Note: the PDK is modified. The flow below ran on ASAP7 with modified .lib files, in which the cells' delays, pin capacitances and power were randomly rescaled. The results are therefore not those of the original ASAP7. The other PDK files (.lef, .gds, wire RC) are unchanged.

$ cat config.mk
export PLATFORM = asap7
export DESIGN_NAME = wave_frame_seq
export DESIGN_NICKNAME = d
export VERILOG_FILES = /design/src/rtl/wave_frame_seq.sv
export SDC_FILE = /design/constraint.sdc
export NUM_CORES = 1
export LEC_CHECK = 0
export BUFFER_PORTS_ARGS = -buffer_cell BUFx2_ASAP7_75t_R
export CORE_MARGIN = 1
export CORE_UTILIZATION = 25
export CORNER = TC
export DETAILED_ROUTE_END_ITERATION = 7
export SYNTH_ARGS = -nofsm -noshare
export SYNTH_HDL_FRONTEND = slang
export SYNTH_SLANG_ARGS = --single-unit
export TC_NLDM_LIB_FILES = /design/modified/asap7sc7p5t_AO_RVT_TT_nldm_211120.lib /design/modified/asap7sc7p5t_INVBUF_RVT_TT_nldm_220122.lib /design/modified/asap7sc7p5t_OA_RVT_TT_nldm_211120.lib /design/modified/asap7sc7p5t_SIMPLE_RVT_TT_nldm_211120.lib /design/modified/asap7sc7p5t_SEQ_RVT_TT_nldm_220123.lib
$ cat constraint.sdc
# times in ps, capacitances in fF
create_clock -name CLK -period 470 [get_ports CLK]
set_input_delay 23.5 -clock CLK [delete_from_list [all_inputs] [get_ports CLK]]
set_output_delay 23.5 -clock CLK [all_outputs]
set_load 1 [all_outputs]
$ cat src/rtl/wave_frame_seq.sv
// wave_frame_seq: walks the 64-entry wave ROM and streams frames to the FFT.
// Emits START/ED strobes, with optional inter-frame gaps, HOLD stall and ABORT.
module wave_frame_seq #(
  parameter int WIDTH   = 16,
  parameter int NFRAMES = 1,
  parameter int GAP     = 0
) (
  input  logic             CLK,
  input  logic             RST,
  input  logic             GO,
  input  logic             SEL_REF,
  input  logic             HOLD,
  input  logic             ABORT,
  output logic [5:0]       ROM_ADDR,
  input  logic [WIDTH-1:0] ROM_RE,
  input  logic [WIDTH-1:0] ROM_IM,
  input  logic [WIDTH-1:0] ROM_REF,
  output logic             START,
  output logic             ED,
  output logic [WIDTH-1:0] DR,
  output logic [WIDTH-1:0] DI,
  output logic             BUSY,
  output logic             DONE,
  output logic [15:0]      FRAME_CNT
);

  localparam int GW = (GAP > 1) ? $clog2(GAP) : 1;
  localparam logic [15:0] NF = 16'(NFRAMES);
  localparam logic [GW-1:0] GLAST = GW'(GAP - 1);

  typedef enum logic [1:0] {
    IDLE,
    STRT,
    STRM,
    GAPW
  } state_t;

  state_t state;
  state_t state_d;

  logic [5:0]       addr_d;
  logic             start_d;
  logic             ed_d;
  logic [WIDTH-1:0] dr_d;
  logic [WIDTH-1:0] di_d;
  logic             busy_d;
  logic             done_d;
  logic [15:0]      fcnt_d;
  logic [15:0]      fcnt_inc;
  logic             sel_q;
  logic             sel_d;
  logic [GW-1:0]    gcnt_q;
  logic [GW-1:0]    gcnt_d;

  assign fcnt_inc = FRAME_CNT + 16'd1;

  // Next state and next register values; ABORT overrides everything else.
  always_comb begin
    state_d = state;
    addr_d  = ROM_ADDR;
    start_d = 1'b0;
    ed_d    = 1'b0;
    dr_d    = DR;
    di_d    = DI;
    busy_d  = BUSY;
    done_d  = 1'b0;
    fcnt_d  = FRAME_CNT;
    sel_d   = sel_q;
    gcnt_d  = gcnt_q;
    unique case (state)
      IDLE: begin
        busy_d = 1'b0;
        if (GO && !ABORT && !BUSY) begin
          state_d = STRT;
          sel_d   = SEL_REF;
          fcnt_d  = '0;
          busy_d  = 1'b1;
          addr_d  = '0;
          start_d = 1'b1;
        end
      end
      STRT, STRM: begin
        state_d = STRM;
        if (!HOLD) begin
          dr_d   = sel_q ? ROM_REF : ROM_RE;
          di_d   = sel_q ? '0 : ROM_IM;
          ed_d   = 1'b1;
          addr_d = ROM_ADDR + 6'd1;
          if (ROM_ADDR == 6'd63) begin
            fcnt_d = fcnt_inc;
            if (NF != 16'd0 && fcnt_inc == NF) begin
              done_d  = 1'b1;
              state_d = IDLE;
            end else if (GAP > 0) begin
              state_d = GAPW;
              gcnt_d  = '0;
            end
          end
        end
      end
      GAPW: begin
        if (gcnt_q == GLAST) begin
          state_d = STRM;
        end else begin
          gcnt_d = gcnt_q + GW'(1);
        end
      end
      default: state_d = IDLE;
    endcase
    if (ABORT && state != IDLE) begin
      state_d = IDLE;
      addr_d  = ROM_ADDR;
      dr_d    = DR;
      di_d    = DI;
      start_d = 1'b0;
      ed_d    = 1'b0;
      busy_d  = 1'b0;
      done_d  = 1'b0;
      fcnt_d  = FRAME_CNT;
    end
  end

  // FSM state register.
  always_ff @(posedge CLK) begin
    if (RST) begin
      state <= IDLE;
    end else begin
      state <= state_d;
    end
  end

  // Registered outputs and datapath state.
  always_ff @(posedge CLK) begin
    if (RST) begin
      ROM_ADDR  <= '0;
      START     <= 1'b0;
      ED        <= 1'b0;
      DR        <= '0;
      DI        <= '0;
      BUSY      <= 1'b0;
      DONE      <= 1'b0;
      FRAME_CNT <= '0;
      sel_q     <= 1'b0;
      gcnt_q    <= '0;
    end else begin
      ROM_ADDR  <= addr_d;
      START     <= start_d;
      ED        <= ed_d;
      DR        <= dr_d;
      DI        <= di_d;
      BUSY      <= busy_d;
      DONE      <= done_d;
      FRAME_CNT <= fcnt_d;
      sel_q     <= sel_d;
      gcnt_q    <= gcnt_d;
    end
  end

endmodule

$ cat asap7_excerpts/config.mk
# From asap7/config.mk (excerpt)
# The design's config.mk overrides what is set with ?=.
export DONT_USE_CELLS          = *x1p*_ASAP7* *xp*_ASAP7*
export DONT_USE_CELLS          += SDF* ICG*
export MIN_ROUTING_LAYER       ?= M2
export MIN_CLK_ROUTING_LAYER   ?= M4
export MAX_ROUTING_LAYER       ?= M7
$ cat asap7_excerpts/tech.lef
# From asap7/lef/asap7_tech_1x_201209.lef (excerpt)
LAYER M2
  TYPE ROUTING ;
  DIRECTION HORIZONTAL ;
  WIDTH 0.018 ;
  PITCH 0.045 0.036 ;
END M2
LAYER M3
  TYPE ROUTING ;
  DIRECTION VERTICAL ;
  PITCH 0.036 ;
  WIDTH 0.018 ;
END M3
LAYER M4
  TYPE ROUTING ;
  DIRECTION HORIZONTAL ;
  PITCH 0.048 ;
  WIDTH 0.024 ;
END M4
LAYER M5
  TYPE ROUTING ;
  DIRECTION VERTICAL ;
  PITCH 0.048 ;
  WIDTH 0.024 ;
END M5
LAYER M6
  TYPE ROUTING ;
  DIRECTION HORIZONTAL ;
  PITCH 0.064 ;
  WIDTH 0.032 ;
END M6
LAYER M7
  TYPE ROUTING ;
  DIRECTION VERTICAL ;
  PITCH 0.064 ;
  WIDTH 0.032 ;
  TYPE ROUTING ;
  DIRECTION VERTICAL ;
END M7
# From asap7/lef/asap7sc7p5t_28_R_1x_220121a.lef (excerpt)
SITE asap7sc7p5t
  CLASS CORE ;
  SIZE 0.054 BY 0.270 ;
END asap7sc7p5t
$ cat asap7_excerpts/setRC.tcl
# From asap7/setRC.tcl (excerpt)
# Resistance in kohm and capacitance in fF, per um of wire. Final timing uses extracted values instead.
set_layer_rc -layer M2 -resistance 4.62311E-02 -capacitance 1.84542E-01
set_layer_rc -layer M3 -resistance 3.63251E-02 -capacitance 1.53955E-01
set_layer_rc -layer M4 -resistance 2.03083E-02 -capacitance 1.89434E-01
set_layer_rc -layer M5 -resistance 1.93005E-02 -capacitance 1.71593E-01
set_layer_rc -layer M6 -resistance 1.18619E-02 -capacitance 1.76146E-01
set_layer_rc -layer M7 -resistance 1.25311E-02 -capacitance 1.47030E-01
set_wire_rc -signal -resistance 3.23151E-02 -capacitance 1.73323E-01
set_wire_rc -clock -resistance 5.13971E-02 -capacitance 1.44549E-01
$ cat asap7_excerpts/modified/cells.lib
/* Modified .lib (not the original ASAP7 values) */
/* An excerpt, not the whole library; the values are the modified ones that the flow read. It holds,
   for a selection of cell families, the type with the most instances after synthesis. It also
   covers part of the worst setup path after synthesis. Delay tables are given for some arcs of that
   path, cut to the rows and columns near its slews and loads. Where several tables fit an arc's
   edges, the slowest sets its delay; tables that set no delay on this path are left out. Further
   tables are examples, with their first few index points only. Units and nominal conditions, the
   same in each file, are given once. Other cells, attributes and tables are omitted. */
/* /design/modified/asap7sc7p5t_AO_RVT_TT_nldm_211120.lib (modified) */
library (asap7sc7p5t_AO_RVT_TT_nldm_211120) {
  delay_model : table_lookup;
  capacitive_load_unit (1,ff);
  leakage_power_unit : "1pW";
  time_unit : "1ps";
  voltage_unit : "1V";
  nom_voltage : 0.7;
  lu_table_template (delay_template_7x7_x1) {
    variable_1 : input_net_transition;
    variable_2 : total_output_net_capacitance;
  }
  power_lut_template (power_template_7x7_x1) {
    variable_1 : input_transition_time;
    variable_2 : total_output_net_capacitance;
  }
  cell (AO21x1_ASAP7_75t_R) {
    area : 0.08748;
    leakage_power () {
      value : 46.1065;
    }
    pin (Y) {
      direction : output;
      function : "(A1 * A2) + (B)";
      timing () {
        related_pin : "A1";
        timing_sense : positive_unate;
        timing_type : combinational;
        cell_rise (delay_template_7x7_x1) {
          index_1 ("5, 10");
          index_2 ("0.72, 1.44, 2.88");
          values ( \
            "11.4434, 13.6894, 17.7707", \
            "12.2038, 14.4487, 18.5263" \
          );
        }
      }
      internal_power () {
        related_pin : "B";
        when : "(!A1 * !A2)";
        rise_power (power_template_7x7_x1) {
          index_1 ("5, 10");
          index_2 ("0.72, 1.44");
          values ( \
            "0.128361, 0.13351", \
            "0.123078, 0.127936" \
          );
        }
      }
    }
    pin (A1) {
      direction : input;
      capacitance : 0.400338;
    }
    pin (A2) {
      direction : input;
      capacitance : 0.410414;
    }
    pin (B) {
      direction : input;
      capacitance : 0.410931;
    }
  }
}
/* /design/modified/asap7sc7p5t_INVBUF_RVT_TT_nldm_220122.lib (modified) */
library (asap7sc7p5t_INVBUF_RVT_TT_nldm_211120) {
  lu_table_template (delay_template_7x7_x1) {
    variable_1 : input_net_transition;
    variable_2 : total_output_net_capacitance;
  }
  power_lut_template (power_template_7x7_x1) {
    variable_1 : input_transition_time;
    variable_2 : total_output_net_capacitance;
  }
  cell (BUFx2_ASAP7_75t_R) {
    area : 0.0729;
    leakage_power () {
      value : 61.3917;
    }
    pin (Y) {
      direction : output;
      function : "A";
      timing () {
        related_pin : "A";
        timing_sense : positive_unate;
        timing_type : combinational;
        cell_fall (delay_template_7x7_x1) {
          index_1 ("5, 10, 20");
          index_2 ("5.76, 11.52");
          values ( \
            "17.6751, 24.0627", \
            "18.8021, 25.1901", \
            "21.1302, 27.5855" \
          );
        }
      }
    }
    pin (A) {
      direction : input;
      capacitance : 0.443452;
    }
  }
  cell (INVx1_ASAP7_75t_R) {
    area : 0.04374;
    leakage_power () {
      value : 20.9751;
    }
    pin (Y) {
      direction : output;
      function : "!A";
      timing () {
        related_pin : "A";
        timing_sense : negative_unate;
        timing_type : combinational;
        cell_rise (delay_template_7x7_x1) {
          index_1 ("5, 10");
          index_2 ("0.72, 1.44, 2.88");
          values ( \
            "5.52572, 7.873, 12.4604", \
            "6.95949, 9.29272, 13.8503" \
          );
        }
      }
      internal_power () {
        related_pin : "A";
        rise_power (power_template_7x7_x1) {
          index_1 ("5, 10");
          index_2 ("0.72, 1.44, 2.88");
          values ( \
            "0.0948293, 0.0973105, 0.0989867", \
            "0.0906649, 0.0930056, 0.0937225" \
          );
        }
      }
    }
    pin (A) {
      direction : input;
      capacitance : 0.495942;
    }
  }
}
/* /design/modified/asap7sc7p5t_OA_RVT_TT_nldm_211120.lib (modified) */
library (asap7sc7p5t_OA_RVT_TT_nldm_211120) {
  lu_table_template (delay_template_7x7_x1) {
    variable_1 : input_net_transition;
    variable_2 : total_output_net_capacitance;
  }
  cell (OA211x2_ASAP7_75t_R) {
    area : 0.11664;
    leakage_power () {
      value : 112.497;
    }
    pin (Y) {
      direction : output;
      function : "(A1 * B * C) + (A2 * B * C)";
    }
    pin (A1) {
      direction : input;
      capacitance : 0.473449;
    }
    pin (A2) {
      direction : input;
      capacitance : 0.501401;
    }
    pin (B) {
      direction : input;
      capacitance : 0.381998;
    }
    pin (C) {
      direction : input;
      capacitance : 0.39232;
    }
  }
  cell (OAI21x1_ASAP7_75t_R) {
    area : 0.11664;
    pin (Y) {
      direction : output;
      function : "(!A1 * !A2) + (!B)";
      timing () {
        related_pin : "B";
        timing_sense : negative_unate;
        timing_type : combinational;
        when : "(!A1 * A2)";
        cell_rise (delay_template_7x7_x1) {
          index_1 ("10, 20");
          index_2 ("0.72, 1.44");
          values ( \
            "7.5265, 9.13312", \
            "9.9598, 12.1537" \
          );
        }
      }
    }
    pin (A1) {
      direction : input;
      capacitance : 1.07903;
    }
    pin (A2) {
      direction : input;
      capacitance : 0.923922;
    }
    pin (B) {
      direction : input;
      capacitance : 1.21317;
    }
  }
}
/* /design/modified/asap7sc7p5t_SIMPLE_RVT_TT_nldm_211120.lib (modified) */
library (asap7sc7p5t_SIMPLE_RVT_TT_nldm_211120) {
  lu_table_template (delay_template_7x7_x1) {
    variable_1 : input_net_transition;
    variable_2 : total_output_net_capacitance;
  }
  cell (AND2x2_ASAP7_75t_R) {
    area : 0.08748;
    leakage_power () {
      value : 95.863;
    }
    pin (Y) {
      direction : output;
      function : "(A * B)";
      timing () {
        related_pin : "A";
        timing_sense : positive_unate;
        timing_type : combinational;
        cell_rise (delay_template_7x7_x1) {
          index_1 ("5, 10, 20");
          index_2 ("1.44, 2.88");
          values ( \
            "12.1654, 14.4087", \
            "12.9237, 15.1602", \
            "14.369, 16.6017" \
          );
        }
      }
    }
    pin (A) {
      direction : input;
      capacitance : 0.352828;
    }
    pin (B) {
      direction : input;
      capacitance : 0.384215;
    }
  }
  cell (NAND2x1_ASAP7_75t_R) {
    area : 0.08748;
    leakage_power () {
      value : 45.6178;
    }
    pin (Y) {
      direction : output;
      function : "(!A) + (!B)";
      timing () {
        related_pin : "A";
        timing_sense : negative_unate;
        timing_type : combinational;
        cell_rise (delay_template_7x7_x1) {
          index_1 ("5, 10");
          index_2 ("0.72, 1.44, 2.88");
          values ( \
            "8.92431, 11.4735, 16.4456", \
            "10.3995, 13.0324, 17.9879" \
          );
        }
      }
    }
    pin (A) {
      direction : input;
      capacitance : 0.881263;
    }
    pin (B) {
      direction : input;
      capacitance : 0.881395;
    }
  }
  cell (NOR2x1_ASAP7_75t_R) {
    area : 0.08748;
    leakage_power () {
      value : 59.9058;
    }
    pin (Y) {
      direction : output;
      function : "(!A * !B)";
      timing () {
        related_pin : "A";
        timing_sense : negative_unate;
        timing_type : combinational;
        cell_rise (delay_template_7x7_x1) {
          index_1 ("5, 10, 20");
          index_2 ("0.72, 1.44");
          values ( \
            "9.30614, 12.1194", \
            "10.8138, 13.6492", \
            "13.2076, 16.3627" \
          );
        }
      }
    }
    pin (A) {
      direction : input;
      capacitance : 0.801088;
    }
    pin (B) {
      direction : input;
      capacitance : 0.813744;
    }
  }
  cell (OR2x2_ASAP7_75t_R) {
    area : 0.08748;
    pin (Y) {
      direction : output;
      function : "(A) + (B)";
      timing () {
        related_pin : "A";
        timing_sense : positive_unate;
        timing_type : combinational;
        cell_fall (delay_template_7x7_x1) {
          index_1 ("5, 10, 20");
          index_2 ("1.44, 2.88");
          values ( \
            "15.3726, 17.6388", \
            "16.2799, 18.5394", \
            "17.9978, 20.2587" \
          );
        }
      }
    }
    pin (A) {
      direction : input;
      capacitance : 0.395239;
    }
    pin (B) {
      direction : input;
      capacitance : 0.406196;
    }
  }
  cell (OR3x1_ASAP7_75t_R) {
    area : 0.08748;
    leakage_power () {
      value : 39.5146;
    }
    pin (Y) {
      direction : output;
      function : "(A) + (B) + (C)";
    }
    pin (A) {
      direction : input;
      capacitance : 0.461377;
    }
    pin (B) {
      direction : input;
      capacitance : 0.431388;
    }
    pin (C) {
      direction : input;
      capacitance : 0.431611;
    }
  }
  cell (OR4x1_ASAP7_75t_R) {
    area : 0.10206;
    pin (Y) {
      direction : output;
      function : "(A) + (B) + (C) + (D)";
      timing () {
        related_pin : "D";
        timing_sense : positive_unate;
        timing_type : combinational;
        cell_fall (delay_template_7x7_x1) {
          index_1 ("5, 10");
          index_2 ("0.72, 1.44, 2.88");
          values ( \
            "24.2048, 26.8916, 31.2468", \
            "24.8718, 27.5502, 31.9049" \
          );
        }
      }
    }
    pin (A) {
      direction : input;
      capacitance : 0.465016;
    }
    pin (B) {
      direction : input;
      capacitance : 0.430447;
    }
    pin (C) {
      direction : input;
      capacitance : 0.427266;
    }
    pin (D) {
      direction : input;
      capacitance : 0.442441;
    }
  }
  cell (XNOR2x2_ASAP7_75t_R) {
    area : 0.16038;
    leakage_power () {
      value : 111.172;
    }
    pin (Y) {
      direction : output;
      function : "(A * B) + (!A * !B)";
      timing () {
        related_pin : "B";
        timing_sense : negative_unate;
        timing_type : combinational;
        when : "!A";
        cell_fall (delay_template_7x7_x1) {
          index_1 ("10, 20, 40");
          index_2 ("1.44, 2.88");
          values ( \
            "32.4079, 35.7026", \
            "34.7968, 38.1135", \
            "38.3672, 41.6796" \
          );
        }
      }
    }
    pin (A) {
      direction : input;
      capacitance : 0.933749;
    }
    pin (B) {
      direction : input;
      capacitance : 0.902734;
    }
  }
}
/* /design/modified/asap7sc7p5t_SEQ_RVT_TT_nldm_220123.lib (modified) */
library (asap7sc7p5t_SEQ_RVT_TT_nldm_220123) {
  lu_table_template (delay_template_7x7) {
    variable_1 : input_net_transition;
    variable_2 : total_output_net_capacitance;
  }
  power_lut_template (passive_power_template_7x1) {
    variable_1 : input_transition_time;
  }
  cell (DFFHQNx1_ASAP7_75t_R) {
    area : 0.2916;
    leakage_power () {
      value : 110.274;
    }
    pin (QN) {
      direction : output;
      function : "IQN";
      timing () {
        related_pin : "CLK";
        timing_sense : non_unate;
        timing_type : rising_edge;
        cell_rise (delay_template_7x7) {
          index_1 ("5, 10");
          index_2 ("2.88, 5.76, 11.52");
          values ( \
            "50.7407, 62.0521, 82.1416", \
            "52.2136, 63.5236, 83.6131" \
          );
        }
      }
    }
    pin (CLK) {
      direction : input;
      capacitance : 0.41302;
      internal_power () {
        when : "(!D * !QN)";
        fall_power (passive_power_template_7x1) {
          index_1 ("5, 10");
          values ( \
            "0.614006, 0.610333" \
          );
        }
      }
    }
    pin (D) {
      direction : input;
      capacitance : 0.486175;
    }
    ff (IQN,IQNN) {
      clocked_on : "CLK";
      next_state : "!D";
    }
  }
}
The following results are with the modified .lib, not the original.
### Use of the excerpt's cells after synthesis

Instances and area
* INVx1: count 77, total area 3.368 µm²
* DFFHQNx1: count 62, total area 18.079 µm²
* AO21x1: count 30, total area 2.624 µm²
* BUFx2: count 29, total area 2.114 µm²
* NAND2x1: count 27, total area 2.362 µm²
* AND2x2: count 23, total area 2.012 µm²
* OA211x2: count 18, total area 2.100 µm²
* OR3x1: count 15, total area 1.312 µm²
* OAI21x1: count 10, total area 1.166 µm²
* OR2x2: count 6, total area 0.525 µm²
* OR4x1: count 5, total area 0.510 µm²
* NOR2x1: count 5, total area 0.437 µm²
* XNOR2x2: count 4, total area 0.642 µm²
* types not in the excerpt (14): count 78, total area 9.244 µm²
* all cells: count 389, total area 46.496 µm²

### Cell delays on the worst setup path before layout

OpenSTA, ideal clock, no wires.

* path type: register -> register
* launch clock arrival: 0.0 ps

Arc by arc
* DFFHQNx1: pins CLK to QN, edges rise to rise, slew at the input 0.0 ps, fanout 6, load capacitance 3.84 fF, cell delay 53.0 ps, output arrival 53.0 ps
* XNOR2x2: pins B to Y, edges rise to fall, slew at the input 38.3 ps, fanout 3, load capacitance 1.21 fF, cell delay 37.5 ps, output arrival 90.6 ps
* OR5x1: pins B to Y, edges fall to fall, slew at the input 10.4 ps, fanout 1, load capacitance 0.44 fF, cell delay 26.2 ps, output arrival 116.8 ps
* BUFx2: pins A to Y, edges fall to fall, slew at the input 9.3 ps, fanout 9, load capacitance 6.07 fF, cell delay 19.0 ps, output arrival 135.8 ps
* OR2x2: pins A to Y, edges fall to fall, slew at the input 16.3 ps, fanout 3, load capacitance 1.76 fF, cell delay 17.9 ps, output arrival 153.6 ps
* OR4x1: pins D to Y, edges fall to fall, slew at the input 8.1 ps, fanout 1, load capacitance 1.21 fF, cell delay 26.5 ps, output arrival 180.1 ps
* OAI21x1: pins B to Y, edges fall to rise, slew at the input 11.7 ps, fanout 1, load capacitance 0.49 fF, cell delay 7.4 ps, output arrival 187.4 ps

* arrival: 187.4 ps
* data required time: 452.0 ps
* slack: 264.5 ps

The following results are with the modified .lib, not the original.
==> results.json <==
{
  "grt_setup_unrepaired": "no",
  "fin_worst_skew_ps": 2.077,
  "cts_sinks": 62,
  "tightestPinTransition_ps": 102.7,
  "totalNegativeSetupSlack_ps": 0,
  "nets": 537,
  "ios": 112,
  "worstPathArrival_ps": 243,
  "drv_slew": 0,
  "max_freq_mhz": 4624,
  "crit_path_end_kind": "flip-flop",
  "seq_area_frac_synth_pct": 38.88,
  "r2r_cells": 5,
  "track_usage_pct": 5.156,
  "syn_area_um2": 46.50,
  "synth_nets": 443,
  "worst_r2r_endpoint": "FRAME_CNT[12]",
  "crit_fanout": 9,
  "period_needed_ps": 216.3,
  "power.density_nw_per_um2": 5287,
  "yosysUniqueCellTypes": 27,
  "viasPerCell": 5.909,
  "multi_input_area_um2": 22.70,
  "drc": 0,
  "worst_hold_path.num_cells": 3,
  "avgSynthCellArea_um2": 0.1195,
  "root_buffer": "BUFx4",
  "gp_congestion": 0.5687,
  "dp_hpwl_um": 753.9,
  "startpoint": "state[1]",
  "synth_seq_cells": 62,
  "insertion_delay_ps": 38,
  "via_count": 3457,
  "rows": 50,
  "cts_buffers": 9,
  "grt_pass1_wl_mm": 1.610,
  "die_area_um2": 244.5,
  "finalSetupViolCount": 0,
  "cap_viol_max_count": 0,
  "drt_iter0_drc": 46,
  "hold_start": "GO",
  "grt_use_m2_pct": 11.51,
  "clk_pin_slew_worst_paths_ps": 13,
  "fp.dieH_um": 15.64,
  "use_m3_pct": 8.479,
  "placed_cells": 571,
  "period_share_pct": 46.02,
  "cts_tree": "built",
  "hold_path_class": "in2reg",
  "final_cells": 585,
  "slew_headroom_pct": 67.91,
  "areaGrowthSynthToFinish_pct": 21.95,
  "vdd.ir_drop.worst_mv": 0.9177,
  "port_buffers": 111,
  "antennaDiodeCount": 0,
  "synthCells": 389,
  "r2r_start": "state[1]",
  "grt_max_degree": 50,
  "ant_nets": 0,
  "grt_pass1_vias": 3392,
  "hold_viol": 0,
  "crit_end": "FRAME_CNT[12]",
  "grtUsagem4_pct": 3.059,
  "critPathKind": "reg2reg",
  "place_ws_ps": 236.6,
  "routed_wl_um": 996,
  "initial_utilization_pct": 25.31,
  "cts_max_level": 3,
  "grt.busiest_layer": "M2",
  "die_width_um": 15.64,
  "layout-drive-gt1-share_pct": 39.18,
  "seq_area_um2": 18.08,
  "postCtsSetupBuffers": 0,
  "overflow": 0,
  "yosysWarnings": 1,
  "worstPathRequired_ps": 496,
  "outcome": "finished clean",
  "avgRoutedWirePerCell_um": 1.703,
  "core_area_um2": 183.7,
  "timing.final.ws_setup_ps": 253.7,
  "drt_pass1_iterations": 4,
  "clockBufferDepth": 2,
  "cp-start-kind": "flip-flop",
  "rrSetupSlack_ps": 254,
  "n_fill_cell": 878,
  "leakagePower_nw": 26.33
}
## where the power goes
group / switching [mW] / internal (mW) / total (mW) / leakage [nW]
Clock: 0.0476 / 0.0365 / 0.0842 / 0.669
Sequential: 0.00374 / 0.175 / 0.179 / 6.54
Combinational: 0.0173 / 0.0194 / 0.0367 / 19.1
## synthesized netlist by cell type
master | n | share of area [%]
NOR2x1 | 5 | 0.94
OR4x1 | 5 | 1.1
OA21x2 | 11 | 2.4
AND5x1 | 1 | 0.25
AND3x1 | 23 | 4.3
XNOR2x2 | 4 | 1.4
DFFHQNx1 | 62 | 39
AND4x1 | 9 | 2.0
AO22x1 | 1 | 0.28
BUFx2 | 29 | 4.5
BUFx6f | 1 | 0.31
NOR3x1 | 2 | 0.69
OR2x2 | 6 | 1.1
AOI22x1 | 1 | 0.31
BUFx3 | 1 | 0.19
OR5x1 | 3 | 0.75
INVx1 | 77 | 7.2
AND2x2 | 23 | 4.3
NAND2x1 | 27 | 5.1
AOI21x1 | 6 | 1.5
OAI21x1 | 10 | 2.5
OA211x2 | 18 | 4.5
OR3x1 | 15 | 2.8
AO21x1 | 30 | 5.6
AOI211x1 | 16 | 6.0
XOR2x2 | 1 | 0.34
AO32x1 | 2 | 0.50
## worst min-delay path by stage
| stage | slack [ps] | end |
|---|---|---|
| after global placement | 40 | gcnt_q |
| after CTS | 7 | gcnt_q |
| after detailed placement | 40 | gcnt_q |
| final | 9 | START |
| after floorplan | 26 | state[1] |
| after global routing | 6 | START |
## worst max-delay path, stage by stage, from the launching register on
cell,delay [ps]
DFFHQNx1,57
XNOR2x2,39
OR5x1,48
OR2x2,23
OR4x1,27
OAI21x1,8
## final cells by class
cell class / instances / share of cell area, %
clock buffers: 11 / 2.031
well taps: 100 / 5.143
repair buffers: 114 / 14.71
multi-input cells: 219 / 40.04
clock inverters: 2 / 0.2571
inverters: 77 / 5.940
flip-flops and latches: 62 / 31.88
## flip-flops by register name, indices dropped and copies added (netlist names)
register,count
BUSY,1
ED,1
sel_q,1
gcnt_q,1
FRAME_CNT,16
START,1
DR,16
ROM_ADDR,6
state,2
DONE,1
DI,16
## layer usage
layer,wire length [um],part of all wire (%),vias up
M1,-,-,1462
M2,416,42,1727
M3,405,41,208
M4,118,12,60
M5,56,5.6,0
M6,0,0,0
M7,0,0,-
## cell families (layout without fill, tap and decap cells)
logic type / count (synthesis) / after routing / share of synthesized area, %
AO/OA/AOI/OAI: 95 / 95 / 23.71
buffers and inverters: 108 / 204 / 12.29
flip-flops: 62 / 62 / 38.88
AND/OR/NAND/NOR: 119 / 119 / 23.39
XOR/XNOR: 5 / 5 / 1.725
## metrics by stage
step	util, %	total power, mW	area [um2]	hold slack (ps)
global placement	30.12	0.2199	55.33	39.73
global route	30.87	0.3110	56.70	6.242
CTS	30.87	0.3036	56.70	7.019
floorplan	-	0.2088	46.50	26.07
detailed placement	30.12	0.2202	55.33	39.80
finish	30.87	0.2998	56.70	9.476
## placed cells by master (no fill, tap or decap), drive strengths merged, types with 6 or more instances in the layout
| master | instances |
|---|---|
| OA21 | 11 |
| AND2 | 23 |
| OA211 | 18 |
| AND4 | 9 |
| OR3 | 15 |
| INV | 79 |
| OAI21 | 10 |
| DFFHQN | 62 |
| BUF | 125 |
| AO21 | 30 |
| NAND2 | 27 |
| AOI21 | 6 |
| AOI211 | 16 |
| OR2 | 6 |
| AND3 | 23 |
## what timing repair did
item                      in CTS  in global routing
hold endpoints to repair       1                  0
hold buffers                   1                  0
gates resized for setup        0                  0
Power figures use the tool's default switching activity.
